This run uses the ASAP7 PDK with modified .lib files. The gates' delay, capacitance and power values were changed, so the results differ from those of the original ASAP7. The other PDK files (.lef, .gds, wire RC) are unchanged.

===== config.mk =====
export PLATFORM = asap7
export DESIGN_NAME = heartbeat_sched
export DESIGN_NICKNAME = d
export VERILOG_FILES = /design/src/rtl/heartbeat_pkg.sv /design/src/rtl/key_debounce.sv /design/src/rtl/heartbeat_sched.sv
export SDC_FILE = /design/constraint.sdc
export NUM_CORES = 1
export LEC_CHECK = 0
export CAP_MARGIN = 20
export CORE_AREA = 2.5 2.5 14.5 23.6
export CORNER = WC
export CTS_CLUSTER_SIZE = 25
export DETAILED_ROUTE_END_ITERATION = 12
export DIE_AREA = 0 0 17 26.1
export DONT_BUFFER_PORTS = 1
export HOLD_SLACK_MARGIN = 15.0
export SLEW_MARGIN = 20
export SYNTH_ARGS = -nofsm -noshare
export SYNTH_HDL_FRONTEND = slang
export SYNTH_SLANG_ARGS = --single-unit
export TNS_END_PERCENT = 10
export WC_NLDM_LIB_FILES = /design/modified/asap7sc7p5t_AO_RVT_SS_nldm_211120.lib /design/modified/asap7sc7p5t_INVBUF_RVT_SS_nldm_220122.lib /design/modified/asap7sc7p5t_OA_RVT_SS_nldm_211120.lib /design/modified/asap7sc7p5t_SIMPLE_RVT_SS_nldm_211120.lib /design/modified/asap7sc7p5t_SEQ_RVT_SS_nldm_220123.lib

===== constraint.sdc =====
# times in ps, capacitances in fF
create_clock -name clk -period 2710 [get_ports clk]
set_clock_uncertainty 20 [all_clocks]
set_input_delay 0 -clock clk [delete_from_list [all_inputs] [get_ports clk]]
set_output_delay 0 -clock clk [all_outputs]
set_load 1 [all_outputs]

===== src/rtl/heartbeat_pkg.sv =====
// Shared types and constants for the heartbeat beat scheduler.
// Holds state encoding, LED patterns, rate formula constants and the 7-segment decoder.
package heartbeat_pkg;

   typedef enum logic [2:0] {
      ST_PAUSE = 3'd0,
      ST_BEAT1 = 3'd1,
      ST_GAP1  = 3'd2,
      ST_BEAT2 = 3'd3,
      ST_REST  = 3'd4
   } state_t;

   localparam logic [7:0] LED_BEAT1 = 8'hFF;
   localparam logic [7:0] LED_BEAT2 = 8'h3C;
   localparam logic [7:0] LED_PAUSE = 8'h80;
   localparam logic [7:0] LED_OFF   = 8'h00;

   // period_ms = RATE_BASE_MS - RATE_STEP_MS * sw
   localparam int RATE_BASE_MS = 1000;
   localparam int RATE_STEP_MS = 40;

   function automatic logic [6:0] seg7(input logic [3:0] d);
      case (d)
         4'd0:    seg7 = 7'h3F;
         4'd1:    seg7 = 7'h06;
         4'd2:    seg7 = 7'h5B;
         4'd3:    seg7 = 7'h4F;
         4'd4:    seg7 = 7'h66;
         4'd5:    seg7 = 7'h6D;
         4'd6:    seg7 = 7'h7D;
         4'd7:    seg7 = 7'h07;
         4'd8:    seg7 = 7'h7F;
         4'd9:    seg7 = 7'h6F;
         default: seg7 = 7'h00;
      endcase
   endfunction

   function automatic logic [7:0] led_pattern(input state_t s);
      case (s)
         ST_BEAT1: led_pattern = LED_BEAT1;
         ST_BEAT2: led_pattern = LED_BEAT2;
         ST_PAUSE: led_pattern = LED_PAUSE;
         default:  led_pattern = LED_OFF;
      endcase
   endfunction

endpackage


===== src/rtl/key_debounce.sv =====
// Two-flop synchroniser plus tick-based debouncer for one active-low key.
// press is a one-cycle pulse on an accepted released-to-pressed (1->0) transition.
module key_debounce #(
   parameter int DEBOUNCE_MS = 20
) (
   input  logic clk,
   input  logic rst,
   input  logic tick,
   input  logic key_n,
   output logic level,
   output logic press
);

   logic       r_s1;
   logic       r_s2;
   logic       r_level;
   logic       r_press;
   logic [7:0] r_cnt;

   // Any cycle where the synchronised input agrees with the level restarts the run.
   always_ff @(posedge clk or posedge rst) begin
      if (rst) begin
         r_s1    <= 1'b1;
         r_s2    <= 1'b1;
         r_level <= 1'b1;
         r_press <= 1'b0;
         r_cnt   <= '0;
      end else begin
         r_s1    <= key_n;
         r_s2    <= r_s1;
         r_press <= 1'b0;
         if (r_s2 == r_level) begin
            r_cnt <= '0;
         end else if (tick) begin
            if (r_cnt == 8'(DEBOUNCE_MS - 1)) begin
               r_level <= r_s2;
               r_cnt   <= '0;
               r_press <= r_level;
            end else begin
               r_cnt <= r_cnt + 8'd1;
            end
         end
      end
   end

   assign level = r_level;
   assign press = r_press;

endmodule


===== src/rtl/heartbeat_sched.sv =====
// Lub-dub beat scheduler: prescaler, key handling, beat FSM, BCD beat counter
// and registered LED / 7-segment outputs.
module heartbeat_sched
   import heartbeat_pkg::*;
#(
   parameter int TICK_DIV    = 12000,
   parameter int DEBOUNCE_MS = 20,
   parameter int BEAT_MS     = 100
) (
   input  logic       clk,
   input  logic       rst,
   input  logic [3:0] sw_input,
   input  logic [3:0] key_input,
   output logic [7:0] led,
   output logic [8:0] seg1,
   output logic [8:0] seg2,
   output logic [2:0] o_dbg_state
);

   logic [15:0] r_pre;
   logic        w_tick;
   logic [3:0]  w_level;
   logic [3:0]  w_press;
   logic        w_unused;

   state_t      r_state;
   logic [15:0] r_ms_cnt;
   logic [15:0] r_rest_ms;
   logic        r_running;
   logic        r_pend_run;
   logic        r_pend_step;
   logic [7:0]  r_led;
   logic [3:0]  r_tens;
   logic [3:0]  r_units;
   logic [8:0]  r_seg1;
   logic [8:0]  r_seg2;

   logic        w_end;
   logic        w_run_now;
   logic        w_start;
   logic        w_loop;
   logic        w_enter_beat1;
   logic [15:0] w_rest_new;

   always_ff @(posedge clk or posedge rst) begin
      if (rst)         r_pre <= '0;
      else if (w_tick) r_pre <= '0;
      else             r_pre <= r_pre + 16'd1;
   end
   assign w_tick = (r_pre == 16'(TICK_DIV - 1));

   for (genvar g = 0; g < 4; g++) begin : g_key
      key_debounce #(.DEBOUNCE_MS(DEBOUNCE_MS)) u_deb (
         .clk   (clk),
         .rst   (rst),
         .tick  (w_tick),
         .key_n (key_input[g]),
         .level (w_level[g]),
         .press (w_press[g])
      );
   end
   assign w_unused = ^{w_level, w_press[3]};

   // A key0 press in the same cycle as the end of REST already counts as a pause request.
   always_comb begin
      w_end         = (r_state == ST_REST) ? (r_ms_cnt == r_rest_ms - 16'd1)
                                           : (r_ms_cnt == 16'(BEAT_MS - 1));
      w_run_now     = r_running & ~w_press[0];
      w_start       = (r_state == ST_PAUSE) & w_tick & (r_pend_run | r_pend_step);
      w_loop        = (r_state == ST_REST) & w_tick & w_end & w_run_now;
      w_enter_beat1 = w_start | w_loop;
      w_rest_new    = 16'(RATE_BASE_MS - RATE_STEP_MS * int'(sw_input) - 3 * BEAT_MS);
   end

   always_ff @(posedge clk or posedge rst) begin
      if (rst) begin
         r_state     <= ST_PAUSE;
         r_ms_cnt    <= '0;
         r_rest_ms   <= '0;
         r_running   <= 1'b0;
         r_pend_run  <= 1'b0;
         r_pend_step <= 1'b0;
         r_led       <= LED_PAUSE;
      end else begin
         r_led <= led_pattern(r_state);
         case (r_state)
            ST_PAUSE: begin
               if (w_press[0]) r_pend_run  <= 1'b1;
               if (w_press[2]) r_pend_step <= 1'b1;
               if (w_start) begin
                  r_state     <= ST_BEAT1;
                  r_ms_cnt    <= '0;
                  r_running   <= r_pend_run | w_press[0];
                  r_pend_run  <= 1'b0;
                  r_pend_step <= 1'b0;
               end
            end
            default: begin
               if (w_press[0]) r_running <= 1'b0;
               if (w_tick) begin
                  if (w_end) begin
                     r_ms_cnt <= '0;
                     case (r_state)
                        ST_BEAT1: r_state <= ST_GAP1;
                        ST_GAP1:  r_state <= ST_BEAT2;
                        ST_BEAT2: begin
                           r_state   <= ST_REST;
                           r_rest_ms <= w_rest_new;
                        end
                        default:  r_state <= w_run_now ? ST_BEAT1 : ST_PAUSE;
                     endcase
                  end else begin
                     r_ms_cnt <= r_ms_cnt + 16'd1;
                  end
               end
            end
         endcase
      end
   end

   // Clear has priority over the increment that accompanies a BEAT1 entry.
   always_ff @(posedge clk or posedge rst) begin
      if (rst) begin
         r_tens  <= '0;
         r_units <= '0;
      end else if (w_press[1]) begin
         r_tens  <= '0;
         r_units <= '0;
      end else if (w_enter_beat1) begin
         if (r_units == 4'd9) begin
            r_units <= '0;
            r_tens  <= (r_tens == 4'd9) ? 4'd0 : r_tens + 4'd1;
         end else begin
            r_units <= r_units + 4'd1;
         end
      end
   end

   always_ff @(posedge clk or posedge rst) begin
      if (rst) begin
         r_seg1 <= 9'h03F;
         r_seg2 <= 9'h03F;
      end else begin
         r_seg1 <= {2'b00, seg7(r_tens)};
         r_seg2 <= {2'b00, seg7(r_units)};
      end
   end

   assign led         = r_led;
   assign seg1        = r_seg1;
   assign seg2        = r_seg2;
   assign o_dbg_state = r_state;

endmodule

===== asap7_excerpts/config.mk =====
# Some lines of asap7/config.mk
# The design's config.mk overrides what is set with ?=.
export DONT_USE_CELLS          = *x1p*_ASAP7* *xp*_ASAP7*
export DONT_USE_CELLS          += SDF* ICG*
export MIN_ROUTING_LAYER       ?= M2
export MIN_CLK_ROUTING_LAYER   ?= M4
export MAX_ROUTING_LAYER       ?= M7

===== asap7_excerpts/tech.lef =====
# Some lines of asap7/lef/asap7_tech_1x_201209.lef
LAYER M1
  TYPE ROUTING ;
  DIRECTION VERTICAL ;
  PITCH 0.036 ;
  WIDTH 0.018 ;
END M1
LAYER M2
  TYPE ROUTING ;
  DIRECTION HORIZONTAL ;
  WIDTH 0.018 ;
  PITCH 0.045 0.036 ;
END M2
LAYER M3
  TYPE ROUTING ;
  DIRECTION VERTICAL ;
  PITCH 0.036 ;
  WIDTH 0.018 ;
END M3
LAYER M4
  TYPE ROUTING ;
  DIRECTION HORIZONTAL ;
  PITCH 0.048 ;
  WIDTH 0.024 ;
END M4
LAYER M5
  TYPE ROUTING ;
  DIRECTION VERTICAL ;
  PITCH 0.048 ;
  WIDTH 0.024 ;
END M5
LAYER M6
  TYPE ROUTING ;
  DIRECTION HORIZONTAL ;
  PITCH 0.064 ;
  WIDTH 0.032 ;
END M6
LAYER M7
  TYPE ROUTING ;
  DIRECTION VERTICAL ;
  PITCH 0.064 ;
  WIDTH 0.032 ;
  TYPE ROUTING ;
  DIRECTION VERTICAL ;
END M7
# Some lines of asap7/lef/asap7sc7p5t_28_R_1x_220121a.lef
SITE asap7sc7p5t
  CLASS CORE ;
  SIZE 0.054 BY 0.270 ;
END asap7sc7p5t

===== asap7_excerpts/setRC.tcl =====
# Some lines of asap7/setRC.tcl
# Resistance in kohm and capacitance in fF, per um of wire. Final timing uses extracted values instead.
set_layer_rc -layer M2 -resistance 4.62311E-02 -capacitance 1.84542E-01
set_layer_rc -layer M3 -resistance 3.63251E-02 -capacitance 1.53955E-01
set_layer_rc -layer M4 -resistance 2.03083E-02 -capacitance 1.89434E-01
set_layer_rc -layer M5 -resistance 1.93005E-02 -capacitance 1.71593E-01
set_layer_rc -layer M6 -resistance 1.18619E-02 -capacitance 1.76146E-01
set_layer_rc -layer M7 -resistance 1.25311E-02 -capacitance 1.47030E-01
set_wire_rc -signal -resistance 3.23151E-02 -capacitance 1.73323E-01
set_wire_rc -clock -resistance 5.13971E-02 -capacitance 1.44549E-01

===== asap7_excerpts/modified/cells.lib =====
/* modified .lib (not the original values) */
/* Excerpt of the modified library that the flow read. Cells: for some kinds of gate, the type with
   the most instances after synthesis of run 1. Some cells of the worst setup path after synthesis
   of run 1 are included. Delay tables are given for some arcs of that path, cut to the rows and
   columns near its slews and loads. Where several tables fit an arc's edges, the slowest sets its
   delay; tables that set no delay on this path are left out. Further tables are examples, with
   their first few index points only. All files have the units and conditions of the first. Other
   cells, attributes and tables are omitted. */
/* /design/modified/asap7sc7p5t_AO_RVT_SS_nldm_211120.lib (modified) */
library (asap7sc7p5t_AO_RVT_SS_nldm_211120) {
  delay_model : table_lookup;
  capacitive_load_unit (1,ff);
  leakage_power_unit : "1pW";
  time_unit : "1ps";
  voltage_unit : "1V";
  input_threshold_pct_fall : 50;
  input_threshold_pct_rise : 50;
  nom_voltage : 0.63;
  output_threshold_pct_fall : 50;
  output_threshold_pct_rise : 50;
  slew_lower_threshold_pct_fall : 10;
  slew_lower_threshold_pct_rise : 10;
  slew_upper_threshold_pct_fall : 90;
  slew_upper_threshold_pct_rise : 90;
  lu_table_template (delay_template_7x7_x1) {
    variable_1 : input_net_transition;
    variable_2 : total_output_net_capacitance;
  }
  cell (AO21x1_ASAP7_75t_R) {
    area : 0.08748;
    leakage_power () {
      value : 1962.55;
    }
    pin (Y) {
      direction : output;
      function : "(A1 * A2) + (B)";
    }
    pin (A1) {
      direction : input;
      capacitance : 0.730599;
      rise_capacitance : 0.730599;
      fall_capacitance : 0.720025;
    }
    pin (A2) {
      direction : input;
      capacitance : 0.750118;
      rise_capacitance : 0.74978;
      fall_capacitance : 0.750118;
    }
    pin (B) {
      direction : input;
      capacitance : 0.75138;
      rise_capacitance : 0.745984;
      fall_capacitance : 0.75138;
    }
  }
  cell (AO32x1_ASAP7_75t_R) {
    area : 0.11664;
    pin (Y) {
      direction : output;
      function : "(A1 * A2 * A3) + (B1 * B2)";
      timing () {
        related_pin : "A3";
        timing_sense : positive_unate;
        timing_type : combinational;
        when : "(A1 * A2 * B1 * !B2)";
        cell_fall (delay_template_7x7_x1) {
          index_1 ("20, 40");
          index_2 ("0.72, 1.44, 2.88");
          values ( \
            "41.2077, 45.7054, 53.1708", \
            "45.4784, 49.9814, 57.4345" \
          );
        }
      }
    }
    pin (A1) {
      direction : input;
      capacitance : 0.663109;
      rise_capacitance : 0.659031;
      fall_capacitance : 0.663109;
    }
    pin (A2) {
      direction : input;
      capacitance : 0.543653;
      rise_capacitance : 0.543653;
      fall_capacitance : 0.539844;
    }
    pin (A3) {
      direction : input;
      capacitance : 0.612239;
      rise_capacitance : 0.612239;
      fall_capacitance : 0.606814;
    }
    pin (B1) {
      direction : input;
      capacitance : 0.589857;
      rise_capacitance : 0.589857;
      fall_capacitance : 0.589523;
    }
    pin (B2) {
      direction : input;
      capacitance : 0.529793;
      rise_capacitance : 0.529793;
      fall_capacitance : 0.523844;
    }
  }
}
/* /design/modified/asap7sc7p5t_INVBUF_RVT_SS_nldm_220122.lib (modified) */
library (asap7sc7p5t_INVBUF_RVT_SS_nldm_211120) {
  lu_table_template (delay_template_7x7_x1) {
    variable_1 : input_net_transition;
    variable_2 : total_output_net_capacitance;
  }
  cell (BUFx2_ASAP7_75t_R) {
    area : 0.0729;
    leakage_power () {
      value : 1489.86;
    }
    pin (Y) {
      direction : output;
      function : "A";
      timing () {
        related_pin : "A";
        timing_sense : positive_unate;
        timing_type : combinational;
        cell_rise (delay_template_7x7_x1) {
          index_1 ("20, 40");
          index_2 ("2.88, 5.76, 11.52");
          values ( \
            "30.5982, 39.0107, 55.2711", \
            "36.5364, 44.9567, 61.1441" \
          );
        }
      }
    }
    pin (A) {
      direction : input;
      capacitance : 0.5065;
      rise_capacitance : 0.5065;
      fall_capacitance : 0.506375;
    }
  }
  cell (INVx1_ASAP7_75t_R) {
    area : 0.04374;
    leakage_power () {
      value : 671.8;
    }
    pin (Y) {
      direction : output;
      function : "!A";
      timing () {
        related_pin : "A";
        timing_sense : negative_unate;
        timing_type : combinational;
        cell_rise (delay_template_7x7_x1) {
          index_1 ("5, 10, 20");
          index_2 ("0.72, 1.44");
          values ( \
            "9.73731, 14.3308", \
            "11.4714, 16.0966", \
            "14.9058, 19.6282" \
          );
        }
      }
    }
    pin (A) {
      direction : input;
      capacitance : 0.694519;
      rise_capacitance : 0.694519;
      fall_capacitance : 0.693734;
    }
  }
}
/* /design/modified/asap7sc7p5t_OA_RVT_SS_nldm_211120.lib (modified) */
library (asap7sc7p5t_OA_RVT_SS_nldm_211120) {
  lu_table_template (delay_template_7x7_x1) {
    variable_1 : input_net_transition;
    variable_2 : total_output_net_capacitance;
  }
  cell (OA21x2_ASAP7_75t_R) {
    area : 0.10206;
    leakage_power () {
      value : 4117.87;
    }
    pin (Y) {
      direction : output;
      function : "(A1 * B) + (A2 * B)";
    }
    pin (A1) {
      direction : input;
      capacitance : 0.764377;
      rise_capacitance : 0.757413;
      fall_capacitance : 0.764377;
    }
    pin (A2) {
      direction : input;
      capacitance : 0.808957;
      rise_capacitance : 0.808957;
      fall_capacitance : 0.807796;
    }
    pin (B) {
      direction : input;
      capacitance : 0.792096;
      rise_capacitance : 0.792096;
      fall_capacitance : 0.783065;
    }
  }
  cell (OAI21x1_ASAP7_75t_R) {
    area : 0.11664;
    pin (Y) {
      direction : output;
      function : "(!A1 * !A2) + (!B)";
      timing () {
        related_pin : "B";
        timing_sense : negative_unate;
        timing_type : combinational;
        when : "(!A1 * A2)";
        cell_rise (delay_template_7x7_x1) {
          index_1 ("20, 40");
          index_2 ("0.72, 1.44, 2.88");
          values ( \
            "19.0342, 23.3428, 30.3178", \
            "25.1257, 31.1434, 40.4586" \
          );
        }
      }
    }
    pin (A1) {
      direction : input;
      capacitance : 1.53208;
      rise_capacitance : 1.53208;
      fall_capacitance : 1.51754;
    }
    pin (A2) {
      direction : input;
      capacitance : 1.30281;
      rise_capacitance : 1.30281;
      fall_capacitance : 1.30002;
    }
    pin (B) {
      direction : input;
      capacitance : 1.73966;
      rise_capacitance : 1.73829;
      fall_capacitance : 1.73966;
    }
  }
}
/* /design/modified/asap7sc7p5t_SIMPLE_RVT_SS_nldm_211120.lib (modified) */
library (asap7sc7p5t_SIMPLE_RVT_SS_nldm_211120) {
  lu_table_template (delay_template_7x7_x1) {
    variable_1 : input_net_transition;
    variable_2 : total_output_net_capacitance;
  }
  power_lut_template (power_template_7x7_x1) {
    variable_1 : input_transition_time;
    variable_2 : total_output_net_capacitance;
  }
  cell (AND2x2_ASAP7_75t_R) {
    area : 0.08748;
    leakage_power () {
      value : 1851.94;
    }
    pin (Y) {
      direction : output;
      function : "(A * B)";
    }
    pin (A) {
      direction : input;
      capacitance : 0.590695;
      rise_capacitance : 0.590695;
      fall_capacitance : 0.577043;
    }
    pin (B) {
      direction : input;
      capacitance : 0.647312;
      rise_capacitance : 0.646652;
      fall_capacitance : 0.647312;
    }
  }
  cell (AND3x1_ASAP7_75t_R) {
    area : 0.08748;
    pin (Y) {
      direction : output;
      function : "(A * B * C)";
      timing () {
        related_pin : "C";
        timing_sense : positive_unate;
        timing_type : combinational;
        cell_rise (delay_template_7x7_x1) {
          index_1 ("20, 40, 80");
          index_2 ("0.72, 1.44, 2.88");
          values ( \
            "41.9534, 48.5279, 59.9995", \
            "46.1819, 52.7819, 64.23", \
            "53.0221, 59.8071, 71.5621" \
          );
        }
      }
    }
    pin (A) {
      direction : input;
      capacitance : 0.724242;
      rise_capacitance : 0.722101;
      fall_capacitance : 0.724242;
    }
    pin (B) {
      direction : input;
      capacitance : 0.674696;
      rise_capacitance : 0.674696;
      fall_capacitance : 0.662619;
    }
    pin (C) {
      direction : input;
      capacitance : 0.673653;
      rise_capacitance : 0.673653;
      fall_capacitance : 0.659242;
    }
  }
  cell (NAND2x1_ASAP7_75t_R) {
    area : 0.08748;
    leakage_power () {
      value : 999.502;
    }
    pin (Y) {
      direction : output;
      function : "(!A) + (!B)";
      timing () {
        related_pin : "A";
        timing_sense : negative_unate;
        timing_type : combinational;
        cell_rise (delay_template_7x7_x1) {
          index_1 ("5, 10, 20");
          index_2 ("0.72, 1.44, 2.88");
          values ( \
            "12.2279, 16.1052, 23.6965", \
            "13.5711, 17.4817, 25.1044", \
            "16.461, 20.3478, 27.9708" \
          );
        }
      }
      internal_power () {
        related_pin : "B";
        rise_power (power_template_7x7_x1) {
          index_1 ("5, 10, 20");
          index_2 ("0.72, 1.44, 2.88");
          values ( \
            "0.136254, 0.140516, 0.143616", \
            "0.130658, 0.135994, 0.13969", \
            "0.126313, 0.129191, 0.134579" \
          );
        }
      }
    }
    pin (A) {
      direction : input;
      capacitance : 1.16537;
      rise_capacitance : 1.16537;
      fall_capacitance : 1.12445;
    }
    pin (B) {
      direction : input;
      capacitance : 1.1648;
      rise_capacitance : 1.16468;
      fall_capacitance : 1.1648;
    }
  }
  cell (NOR2x1_ASAP7_75t_R) {
    area : 0.08748;
    leakage_power () {
      value : 2285.78;
    }
    pin (Y) {
      direction : output;
      function : "(!A * !B)";
      timing () {
        related_pin : "A";
        timing_sense : negative_unate;
        timing_type : combinational;
        cell_rise (delay_template_7x7_x1) {
          index_1 ("5, 10, 20");
          index_2 ("0.72, 1.44");
          values ( \
            "15.897, 21.1981", \
            "17.7576, 23.098", \
            "20.9785, 26.3589" \
          );
        }
      }
    }
    pin (A) {
      direction : input;
      capacitance : 1.43851;
      rise_capacitance : 1.39703;
      fall_capacitance : 1.43851;
    }
    pin (B) {
      direction : input;
      capacitance : 1.46215;
      rise_capacitance : 1.46215;
      fall_capacitance : 1.45951;
    }
  }
  cell (OR3x1_ASAP7_75t_R) {
    area : 0.08748;
    leakage_power () {
      value : 1490.16;
    }
    pin (Y) {
      direction : output;
      function : "(A) + (B) + (C)";
    }
    pin (A) {
      direction : input;
      capacitance : 0.67549;
      rise_capacitance : 0.67549;
      fall_capacitance : 0.67458;
    }
    pin (B) {
      direction : input;
      capacitance : 0.628411;
      rise_capacitance : 0.6203;
      fall_capacitance : 0.628411;
    }
    pin (C) {
      direction : input;
      capacitance : 0.629052;
      rise_capacitance : 0.618063;
      fall_capacitance : 0.629052;
    }
  }
  cell (OR5x1_ASAP7_75t_R) {
    area : 0.11664;
    pin (Y) {
      direction : output;
      function : "(A) + (B) + (C) + (D) + (E)";
      timing () {
        related_pin : "D";
        timing_sense : positive_unate;
        timing_type : combinational;
        cell_fall (delay_template_7x7_x1) {
          index_1 ("10, 20, 40, 80, 160");
          index_2 ("0.72, 1.44, 2.88");
          values ( \
            "96.1117, 105.75, 120.953", \
            "98.7651, 108.401, 123.619", \
            "103.242, 112.87, 128.077", \
            "110.954, 120.59, 135.751", \
            "121.131, 131.166, 147.098" \
          );
        }
      }
    }
    pin (A) {
      direction : input;
      capacitance : 0.594161;
      rise_capacitance : 0.594161;
      fall_capacitance : 0.5916;
    }
    pin (B) {
      direction : input;
      capacitance : 0.534729;
      rise_capacitance : 0.527059;
      fall_capacitance : 0.534729;
    }
    pin (C) {
      direction : input;
      capacitance : 0.532829;
      rise_capacitance : 0.522843;
      fall_capacitance : 0.532829;
    }
    pin (D) {
      direction : input;
      capacitance : 0.534403;
      rise_capacitance : 0.522642;
      fall_capacitance : 0.534403;
    }
    pin (E) {
      direction : input;
      capacitance : 0.580154;
      rise_capacitance : 0.567176;
      fall_capacitance : 0.580154;
    }
  }
  cell (TIEHIx1_ASAP7_75t_R) {
    area : 0.04374;
    leakage_power () {
      value : 1.89591;
    }
    pin (H) {
      direction : output;
      function : "1";
    }
  }
  cell (XNOR2x2_ASAP7_75t_R) {
    area : 0.16038;
    pin (Y) {
      direction : output;
      function : "(A * B) + (!A * !B)";
      timing () {
        related_pin : "B";
        timing_sense : negative_unate;
        timing_type : combinational;
        when : "!A";
        cell_fall (delay_template_7x7_x1) {
          index_1 ("40, 80");
          index_2 ("1.44, 2.88, 5.76");
          values ( \
            "72.4112, 79.0277, 89.6897", \
            "81.5297, 88.108, 98.7678" \
          );
        }
      }
    }
    pin (A) {
      direction : input;
      capacitance : 1.01948;
      rise_capacitance : 1.01856;
      fall_capacitance : 1.01948;
    }
    pin (B) {
      direction : input;
      capacitance : 0.970434;
      rise_capacitance : 0.970434;
      fall_capacitance : 0.874222;
    }
  }
  cell (XOR2x2_ASAP7_75t_R) {
    area : 0.16038;
    leakage_power () {
      value : 5365.19;
    }
    pin (Y) {
      direction : output;
      function : "(A * !B) + (!A * B)";
      internal_power () {
        related_pin : "B";
        when : "!A";
        rise_power (power_template_7x7_x1) {
          index_1 ("5, 10");
          index_2 ("1.44, 2.88");
          values ( \
            "0.14871, 0.153259", \
            "0.147797, 0.152162" \
          );
        }
      }
    }
    pin (A) {
      direction : input;
      capacitance : 0.957398;
      rise_capacitance : 0.885363;
      fall_capacitance : 0.957398;
    }
    pin (B) {
      direction : input;
      capacitance : 1.01831;
      rise_capacitance : 1.01831;
      fall_capacitance : 1.00926;
    }
  }
}
/* /design/modified/asap7sc7p5t_SEQ_RVT_SS_nldm_220123.lib (modified) */
library (asap7sc7p5t_SEQ_RVT_SS_nldm_220123) {
  lu_table_template (delay_template_7x7) {
    variable_1 : input_net_transition;
    variable_2 : total_output_net_capacitance;
  }
  power_lut_template (passive_power_template_7x1) {
    variable_1 : input_transition_time;
  }
  cell (DFFASRHQNx1_ASAP7_75t_R) {
    area : 0.37908;
    leakage_power () {
      value : 3203.51;
    }
    pin (QN) {
      direction : output;
      function : "IQN";
      timing () {
        related_pin : "CLK";
        timing_sense : non_unate;
        timing_type : rising_edge;
        cell_rise (delay_template_7x7) {
          index_1 ("5, 10, 20");
          index_2 ("2.88, 5.76, 11.52");
          values ( \
            "110.608, 136.046, 180.27", \
            "112.72, 138.158, 182.385", \
            "116.97, 142.408, 186.631" \
          );
        }
      }
    }
    pin (CLK) {
      direction : input;
      capacitance : 0.646633;
      rise_capacitance : 0.646633;
      fall_capacitance : 0.64576;
      internal_power () {
        when : "(!D * !RESETN * !SETN * !QN)";
        rise_power (passive_power_template_7x1) {
          index_1 ("5, 10, 20");
          values ( \
            "0.195287, 0.19384, 0.19155" \
          );
        }
      }
    }
    pin (D) {
      direction : input;
      capacitance : 0.786438;
      rise_capacitance : 0.786438;
      fall_capacitance : 0.777323;
    }
    pin (RESETN) {
      direction : input;
      capacitance : 1.049;
      rise_capacitance : 1.049;
      fall_capacitance : 1.04459;
    }
    pin (SETN) {
      direction : input;
      capacitance : 1.52935;
      rise_capacitance : 1.52935;
      fall_capacitance : 1.52859;
    }
    ff (IQN,IQNN) {
      clear : "!SETN";
      clocked_on : "CLK";
      next_state : "!D";
      preset : "!RESETN";
    }
  }
}

# results with the modified .lib
Cells and area after synthesis of run 1, for the excerpt's cell types --
Cells by type:
- DFFASRHQNx1 | count 107, area of all instances 40.562 µm²
- INVx1 | count 57, area of all instances 2.493 µm²
- NAND2x1 | count 39, area of all instances 3.412 µm²
- BUFx2 | count 39, area of all instances 2.843 µm²
- AND2x2 | count 34, area of all instances 2.974 µm²
- AND3x1 | count 34, area of all instances 2.974 µm²
- AO21x1 | count 27, area of all instances 2.362 µm²
- OR3x1 | count 27, area of all instances 2.362 µm²
- OA21x2 | count 25, area of all instances 2.552 µm²
- XOR2x2 | count 21, area of all instances 3.368 µm²
- OAI21x1 | count 21, area of all instances 2.449 µm²
- NOR2x1 | count 17, area of all instances 1.487 µm²
- XNOR2x2 | count 12, area of all instances 1.925 µm²
- OR5x1 | count 8, area of all instances 0.933 µm²
- AO32x1 | count 3, area of all instances 0.350 µm²
- TIEHIx1 | count 1, area of all instances 0.044 µm²
- other types (23) | count 114, area of all instances 12.758 µm²
- all cells | count 586, area of all instances 85.847 µm²

Cell delays on the worst setup path before layout of run 1 --
Ideal clock, no wire load.
Launch: path kind flip-flop to flip-flop, clock arrival at the launching flip-flop 0.0 ps
Arc by arc:
- DFFASRHQNx1 | pins CLK to QN, edge in and out rise to rise, input transition 0.0 ps, output load 4.65 fF, arc delay 124.2 ps
- AND5x2 | pins C to Y, edge in and out rise to rise, input transition 98.0 ps, output load 2.90 fF, arc delay 88.3 ps
- AND3x1 | pins C to Y, edge in and out rise to rise, input transition 41.4 ps, output load 0.51 fF, arc delay 44.5 ps
- BUFx2 | pins A to Y, edge in and out rise to rise, input transition 21.3 ps, output load 6.76 fF, arc delay 42.2 ps
- XNOR2x2 | pins B to Y, edge in and out rise to fall, input transition 46.4 ps, output load 1.86 fF, arc delay 75.8 ps
- AO32x1 | pins A3 to Y, edge in and out fall to fall, input transition 26.1 ps, output load 0.53 fF, arc delay 41.3 ps
- OR5x1 | pins D to Y, edge in and out fall to fall, input transition 14.3 ps, output load 1.98 fF, arc delay 112.7 ps
- OR5x1 | pins D to Y, edge in and out fall to fall, input transition 54.1 ps, output load 2.38 fF, arc delay 125.5 ps
- BUFx6f | pins A to Y, edge in and out fall to fall, input transition 59.7 ps, output load 9.60 fF, arc delay 41.8 ps
- OR3x1 | pins B to Y, edge in and out fall to fall, input transition 21.6 ps, output load 1.74 fF, arc delay 72.6 ps
- OAI21x1 | pins B to Y, edge in and out fall to rise, input transition 39.5 ps, output load 0.79 fF, arc delay 25.5 ps
At the end point: data arrival time 794.4 ps, data required time 2640.0 ps, path slack 1845.6 ps

# results with the modified .lib
==> results of run 1 <==
-- where the power goes --
part           internal (W)  switching (W)
sequential        0.0000205   0.0000000730
combinational    0.00000122     0.00000296
clock            0.00000663      0.0000178
-- critical path: cells and delay by family (launching register included) --
family / cells / cell delay, ps
simple gates: 5 / 519
flops: 1 / 180
buf+inv: 4 / 169
compound gates: 2 / 97
-- registers in the layout, indices dropped and copies added (netlist names) --
name / count
g_key.u_deb.r_s1: 3
r_rest_ms: 8
led: 3
r_pend_run: 1
g_key.u_deb.r_cnt: 24
r_pre: 16
g_key.u_deb.r_s2: 3
r_pend_step: 1
seg1: 7
seg2: 7
r_units: 4
g_key.u_deb.level: 3
r_running: 1
o_dbg_state: 3
r_tens: 4
g_key.u_deb.press: 3
r_ms_cnt: 16
-- through the flow --
stage                     utilization  hold WS [ps]  instance area (um^2)
after detailed placement        0.370         -41.3                  91.9
after global routing            0.397          19.3                  98.6
after CTS                       0.397          18.1                  98.6
final                           0.397          23.6                  98.6
after global placement          0.370         -41.3                  91.9
after floorplan                     -         -41.5                  90.6
-- cell families after synthesis --
kind of cell,count (synthesis),share of synthesized area
AOI/OAI and AO/OA,113,0.147
and+or+nand+nor,223,0.242
DFF,107,0.472
xor gates and xnor gates,34,0.0637
other,2,0.00102
buffers and inverters,107,0.0746
-- synthesized netlist by cell type --
cell type	count
AO21x1	27
NOR2x1	17
BUFx2	39
INVx1	57
INVx4	1
AOI211x1	1
AND5x2	1
OR3x1	27
BUFx6f	3
INVx2	2
XOR2x2	21
AO211x2	1
AND2x2	34
OAI21x1	21
TIEHIx1	1
BUFx3	4
XNOR2x2	12
NAND2x1	39
OR4x1	19
AND5x1	1
NOR3x1	3
OAI22x1	3
AND4x1	15
INVx3	1
AOI21x1	11
TIELOx1	1
AO32x1	3
NOR2x2	1
AO22x1	6
OA21x2	25
AND3x1	34
XNOR2x1	1
OA22x2	4
AO222x2	1
OR5x1	8
AOI22x1	1
OR2x2	24
DFFASRHQNx1	107
OA211x2	9
-- worst paths after layout --
kind,start,to,cells past startpoint
min,sw_input[1],r_rest_ms[4],8
max reg2reg,o_dbg_state[0],r_rest_ms[7],11
min in group asynchronous,rst,r_units[2],9
max in group asynchronous,rst,seg2[2],8
min reg2reg,g_key[2].u_deb.r_s1,g_key[2].u_deb.r_s2,1
max,o_dbg_state[0],r_rest_ms[7],11
-- final cells by class --
| class | count | area share |
|---|---|---|
| tap | 154 | 0.0456 |
| multi-input combinational | 370 | 0.394 |
| timing repair buffer | 65 | 0.0500 |
| inverter | 61 | 0.0284 |
| clock inverter | 7 | 0.0124 |
| sequential | 107 | 0.411 |
| clock buffer | 9 | 0.00932 |
| tie | 111 | 0.0493 |
-- routing by layer --
| metal | track usage | routed length (um) |
|---|---|---|
| M7 | 0 | 0 |
| M6 | 0 | 0 |
| M2 | 0.0784 | 523 |
| M5 | 0.0134 | 30 |
| M3 | 0.0917 | 803 |
| M4 | 0.0124 | 91 |
==> flow_metrics.tcl, run 1 <==
set metrics [dict create \
    status "completed" \
    multi_input_area_um2 38.8 \
    ant_nets 0 \
    hold_violations 0 \
    cp-start-kind "flip-flop" \
    register_area_um2 40.6 \
    viasPerCell 6.17 \
    fin_nets 735 \
    cts_max_path_buffers 2 \
    ys_seq_area_frac 0.472 \
    antennaDiodeCount 0 \
    place_ws_ps 1729 \
    numCtsBuffers 9 \
    port_buffers 0 \
    max_stage_delay_ps 180 \
    synth_area_um2 85.8 \
    fin_tns_setup_ps 0 \
    clockRootBuffer "BUFx4" \
    start_util 0.346 \
    yosys.area.top_type "DFFASRHQNx1" \
    grt_pass1_vias 5269 \
    dieHeight_um 26.1 \
    setup_viol 0 \
    power_w 0.0000504 \
    crit_slowest_cell "DFFASRHQNx1" \
    grt-ovfl-total 0 \
    reg2reg_slack_ps 1690 \
    drt_drc_violations_left 0 \
    worstMarginPinSlew_ps 231 \
    rows 77 \
    cts_tree "done" \
    ys.warnings.count 1 \
    crit_required_ps 2753 \
    avgRoutedWirePerCell_um 1.64 \
    pin_count 39 \
    ys_seq_elements 107 \
    final_max_slew_viol_count 0 \
    crit_fanout 12 \
    avgSynthCellArea_um2 0.146 \
    ys_types 39 \
    final_cell_count_no_fill 884 \
    coreArea_um2 248 \
    clk_latency_ps 95 \
    cp_common_cell "BUFx2" \
    worstHoldPathType "input pin to flip-flop" \
    syn_inst 586 \
    cap_violations 0 \
    htreeDepth 3 \
    path_clk_slew_ps 53 \
    drive_above_1_share 0.300 \
    yosys-top-cells-area "DFFASRHQNx1, NAND2x1, XOR2x2" \
    layout_common_cells "DFFASRHQNx1, TIEHIx1, BUFx2, INVx1, NAND2x1" \
    cts_hold_repair.buffers 60 \
    cts_sinks 107 \
    drtIter0Drc 92 \
    grt_usage 0.0406 \
    fmax_mhz 980 \
    hpwlAfterDp_um 1050 \
    cellLeakagePower_nw 1170 \
    end_kind "flip-flop" \
    ir_drop_mv 0.263 \
    area_growth_pct 14.8 \
    grt_pass1_wl_um 2430 \
    fin_crit_ps 1020 \
    slew_headroom 0.277 \
    cts_post_setup_buffers_inserted 0 \
    setup_slack_ps 1690 \
    n_fill_cell 1220 \
    crit_chain "INVx4 -> OR3x1 -> OA21x2 -> OR5x1 -> OR4x1 -> OR5x1 -> BUFx2 -> OR4x1 -> BUFx2 -> OAI21x1 -> BUFx2" \
    rsz0062_at_grt "false" \
    p_per_area_mw_per_mm2 511 \
    timing.final.crit_share 0.376 \
    synth_top_area_share 0.472 \
    first_pass_iters 3 \
    die_area_um2 444 \
    grt_max_degree 53 \
    die_w_um 17 \
    drt-total-wl_um 1450 \
    vias 5455 \
    dp.cells 808 \
    crit_type "flip-flop to flip-flop" \
    place.gp.congestion 0.529 \
    worst_ep_arrival_time_ps 1063 \
]
Power figures use the tool's default switching activity.
==> run 2, diff against run 1 <==
- clock period: 2710 -> 910 ps (I/O delays scaled with it)
# results with the modified .lib
==> run 2 against run 1 <==
Critical path depth down 1. Combinational power rose to 2.7 times the previous value. Final cell count up 2.9%. Non-clock buffer count up 26. Design area up 1.9%. Utilization up 0.76 points. Via count up 2.9%. Maximum frequency up 15%. Setup slack worse by 1700 ps. Die area unchanged. Wire length up 5.7%. Total power rose to 2.8 times the previous value. Largest cell class unchanged.
==> flow_metrics.tcl, run 2 (synthesis results as in run 1) <==
set metrics [dict create \
    status "completed" \
    min_path_cells 7 \
    register_area_um2 40.6 \
    cts_sinks 107 \
    crit_family "simple AND/OR/NAND/NOR gates" \
    end_kind "flip-flop" \
    crit_fanout 6 \
    cp-start-kind "flip-flop" \
    cap_violations 0 \
    clk_latency_ps 92 \
    r2r_cells 10 \
    grt_pass1_vias 5401 \
    cts_tree "done" \
    biggestRegsByFlops "g_key.u_deb.r_cnt x24, r_ms_cnt x16, r_pre x16" \
    p_per_area_mw_per_mm2 1410 \
    fin_tns_setup_ps 0 \
    grt_pass1_wl_um 2490 \
    crit_chain "AND4x1 -> XNOR2x2 -> OA21x2 -> OR5x1 -> OR4x1 -> OR5x1 -> OR3x1 -> BUFx2 -> OAI21x1 -> BUFx2" \
    timing.final.crit_share 0.978 \
    viasPerCell 6.17 \
    crit_required_ps 953 \
    coreArea_um2 248 \
    slew_headroom 0.264 \
    setup_slack_ps 20.0 \
    area_growth_pct 17.0 \
    layout_common_cells "DFFASRHQNx1, TIEHIx1, BUFx2, INVx1, NAND2x1" \
    numCtsBuffers 9 \
    fin_crit_ps 890 \
    ir_drop_mv 0.674 \
    dieHeight_um 26.1 \
    avgRoutedWirePerCell_um 1.68 \
    path_buf_inv 2 \
    path_depth 10 \
    setup_viol 0 \
    hold_violations 0 \
    regMostFlops "g_key.u_deb.r_cnt" \
    power_w 0.000142 \
    n_fill_cell 1194 \
    die_w_um 17 \
    cellLeakagePower_nw 1200 \
    htreeDepth 3 \
    first_pass_iters 4 \
    multi_input_area_um2 38.8 \
    drt-total-wl_um 1530 \
    rows 77 \
    die_area_um2 444 \
    start_util 0.346 \
    grt_usage 0.0425 \
    vias 5611 \
    worstHoldPathType "input pin to flip-flop" \
    place_area_um2 94.2 \
    worstMarginPinSlew_ps 235 \
    ant_nets 0 \
    hpwlAfterDp_um 1110 \
    grt_max_degree 50 \
    clockRootBuffer "BUFx4" \
    worst_ep_arrival_time_ps 933 \
    place_ws_ps 24.3 \
    drt_drc_violations_left 0 \
    pin_count 39 \
    grt-ovfl-total 0 \
    place.gp.congestion 0.536 \
    final_cell_area_um2 100 \
    drtIter0Drc 102 \
    fmax_mhz 1120 \
    largest_register_ffs 24 \
    rsz0062_at_grt "false" \
    crit_type "flip-flop to flip-flop" \
    antennaDiodeCount 0 \
    drive_above_1_share 0.323 \
    final_max_slew_viol_count 0 \
    port_buffers 0 \
    max_stage_delay_ps 138 \
    path_clk_slew_ps 53 \
    fin_nets 761 \
    cts_max_path_buffers 2 \
    crit_slowest_cell "OR5x1" \
]
run 2: changes by cell type in the layout (fill, tap and decap cells not counted), moves of 2 or more:
cell / delta
BUFx2: +21
BUFx8: +2
BUFx3: +4
INVx4: -2
INVx2: +2
run 2: timing repair:
item	4_1_cts	5_1_grt
hold endpoints to repair	69	0
hold buffers	56	0
endpoints found under the setup margin	0	1
setup buffers	0	1
run 2: final cells by class:
cell class                      instances  area share
Inverter                               61      0.0283
Tap cell                              154      0.0447
Clock inverter                          7     0.00972
Sequential cell                       107       0.404
Multi-Input combinational cell        370       0.386
Clock buffer                            9     0.00914
Timing Repair Buffer                   91      0.0698
Tie cell                              111      0.0483
run 2: power by group:
part           internal [W]  switching (W)  leakage, nW
combinational    0.00000376     0.00000901         1000
sequential        0.0000611    0.000000225          178
clock             0.0000181      0.0000484         20.6
total             0.0000830      0.0000576         1200
run 2: worst register-to-register path: stages (launching register included):
cell and delay, ps:
DFFASRHQNx1 136, AND4x1 71, XNOR2x2 77, OA21x2 60, OR5x1 113, OR4x1 87
OR5x1 138, OR3x1 81, BUFx2 31, OAI21x1 16, BUFx2 33
run 2: layer usage:
metal / global-route usage / vias up / wire [um]
M5: 0.0146 / 0 / 38
M3: 0.0973 / 166 / 856
M7: 0 / - / 0
M1: - / 2178 / -
M4: 0.0127 / 31 / 90
M2: 0.0798 / 3236 / 547
M6: 0 / 0 / 0
run 2: path summary, 6_finish.rpt:
check | startpoint | end | slack, ps
min reg2reg | g_key[2].u_deb.r_s1 | g_key[2].u_deb.r_s2 | 54
min in group asynchronous | rst | seg1[5] | 27
max reg2reg | r_rest_ms[3] | r_rest_ms[9] | 20
max in group asynchronous | rst | seg2[3] | 715
max | r_rest_ms[3] | r_rest_ms[9] | 20
min | sw_input[3] | r_rest_ms[9] | 18
run 2: through the flow:
step | hold WS [ps] | utilization | cells
2_1_floorplan | -41.5 | - | 695
3_3_place_gp | -41.4 | 0.379 | 835
3_5_place_dp | -41.3 | 0.380 | 837
4_1_cts | 15.8 | 0.405 | 909
5_1_grt | 16.4 | 0.405 | 910
6_report | 18.2 | 0.405 | 910
==> run 3, diff against run 2 <==
- SETUP_SLACK_MARGIN: unset -> 30.0
# results with the modified .lib
==> run 3 against run 2 <==
Wire length hardly changed. Sequential power hardly changed. Register-to-register slack better by 23 ps. Final cell count is 0.33% higher. Global-route usage hardly changed. Largest cell class unchanged.
==> flow_metrics.tcl, run 3 (synthesis results as in run 1) <==
set metrics [dict create \
    setup_viol 0 \
    worstMarginPinSlew_ps 234 \
    cts_tree "done" \
    layout_common_cells "DFFASRHQNx1, TIEHIx1, BUFx2, INVx1, NAND2x1" \
    first_pass_iters 4 \
    antennaDiodeCount 0 \
    drive_above_1_share 0.325 \
    worst_ep_arrival_time_ps 909 \
    grt_usage 0.0424 \
    whs_ps 22.9 \
    place.gp.congestion 0.536 \
    cellLeakagePower_nw 1200 \
    p_seq_frac 0.433 \
    drtIter0Drc 113 \
    drt-total-wl_um 1530 \
    timing.final.crit_share 0.952 \
    area_growth_pct 17.3 \
    hold_start "sw_input[1]" \
    crit_chain "OR4x1 -> OR4x1 -> OR3x1 -> BUFx3 -> OR3x1 -> OR4x1 -> OR2x2 -> XOR2x2 -> AND2x2" \
    crit_family "simple AND/OR/NAND/NOR gates" \
    clockRootBuffer "BUFx4" \
    slew_headroom 0.268 \
    crit_required_ps 953 \
    intPower_w 0.0000832 \
    cp_common_cell "OR4x1" \
    dieHeight_um 26.1 \
    max_stage_delay_ps 136 \
    n_fill_cell 1189 \
    port_buffers 0 \
    crit_type "flip-flop to flip-flop" \
    rsz0062_at_grt "true" \
    grt-ovfl-total 0 \
    ant_nets 0 \
    start_util 0.346 \
    die_area_um2 444 \
    pin_count 39 \
    grt_pass1_wl_um 2490 \
    fin_tns_setup_ps 0 \
    crit_fanout 12 \
    path_buf_inv 1 \
    cp-startpoint "r_pre[6]" \
    coreArea_um2 248 \
    fin_crit_ps 867 \
    viasPerCell 6.14 \
    p_switching_w 0.0000577 \
    p_per_area_mw_per_mm2 1410 \
    cts_sinks 107 \
    die_w_um 17 \
    crit_slowest_cell "DFFASRHQNx1" \
    htreeDepth 3 \
    p_comb_frac 0.099 \
    cts_max_path_buffers 2 \
    avgRoutedWirePerCell_um 1.68 \
    drt_drc_violations_left 0 \
    switching_share 0.406 \
    biggestRegsByFlops "g_key.u_deb.r_cnt x24, r_ms_cnt x16, r_pre x16" \
    largest_register_ffs 24 \
    hpwlAfterDp_um 1110 \
    grt_max_degree 50 \
    clkPwrFrac 0.469 \
    final_max_slew_viol_count 0 \
    cap_violations 0 \
    cp-start-kind "flip-flop" \
    clk_latency_ps 92 \
    ir_drop_mv 0.674 \
    numCtsBuffers 9 \
    path_clk_slew_ps 52 \
    vias 5605 \
    grt_pass1_vias 5380 \
    rows 77 \
    worstHoldPathType "input pin to flip-flop" \
    status "completed" \
    regMostFlops "g_key.u_deb.r_cnt" \
    end_kind "flip-flop" \
    hold_violations 0 \
    fmax_mhz 1150 \
    r2r-start "r_pre[6]" \
    fin_nets 764 \
]
-- run 3: cell count changes in the layout (fill, tap and decap cells not counted) --
cell,previous run,this run
BUFx2,83,85
BUFx3,4,5
-- run 3: timing repair --
| item | CTS | global route |
|---|---|---|
| setup endpoints to repair | 2 | 7 |
| gates cloned | 0 | 0 |
| pin swaps | 1 | 1 |
| endpoints found under the hold margin | 69 | 0 |
| hold buffers | 57 | 0 |
| setup buffers | 0 | 3 |
-- run 3: final timing paths --
kind	end	slack [ps]	cells past startpoint
min in group asynchronous	seg1[1]	27	8
worst min-delay path	r_rest_ms[4]	23	8
worst max register to register	g_key[0].u_deb.r_cnt[6]	43	9
worst min register to register	g_key[2].u_deb.r_s2	54	1
max in group asynchronous	seg2[3]	716	8
worst max-delay path	g_key[0].u_deb.r_cnt[6]	43	9
-- run 3: routing by layer --
metal  vias to the layer above  GRT usage  routed length (um)
M7                           -          0                   0
M6                           0          0                   0
M5                           0     0.0152                  45
M1                        2184          -                   -
M2                        3214     0.0800                 544
M4                          33     0.0125                  93
M3                         174     0.0966                 850
-- run 3: power groups by stage --
stage,combinational (W),sequential [W],clock [W]
after CTS,0.0000139,0.0000615,0.0000683
final,0.0000140,0.0000615,0.0000666
after global placement,0.00000948,0.0000637,0
after global routing,0.0000149,0.0000615,0.0000715
after floorplan,0.00000956,0.0000637,0
after detailed placement,0.00000955,0.0000637,0
-- run 3: worst reg2reg max path: stages, from the launching register on --
cell	delay [ps]
DFFASRHQNx1	136
OR4x1	89
OR4x1	93
OR3x1	97
BUFx3	56
OR3x1	76
OR4x1	93
OR2x2	73
XOR2x2	69
AND2x2	34
-- run 3: through the flow --
step | utilization | instance area [um^2] | setup slack, ps | total power, W | instances
CTS | 0.405 | 100 | 32.8 | 0.000144 | 910
global placement | 0.379 | 94.0 | 29.4 | 0.0000731 | 835
global route | 0.406 | 101 | 19.9 | 0.000148 | 913
detailed placement | 0.380 | 94.2 | 24.3 | 0.0000732 | 837
finish | 0.406 | 101 | 43.4 | 0.000142 | 913
floorplan | - | 90.6 | 45.6 | 0.0000732 | 695
-- run 3: area by class of cell --
cell class                 instances  area, um^2  share of cell area
multi-input combinational        370        38.8               0.385
sequential                       107        40.6               0.403
tie                              111        4.86              0.0482
clock buffer                       9       0.919             0.00912
clock inverter                     7       0.977             0.00970
inverter                          61        2.84              0.0282
tap                              154        4.49              0.0446
timing repair buffer              94        7.25              0.0720
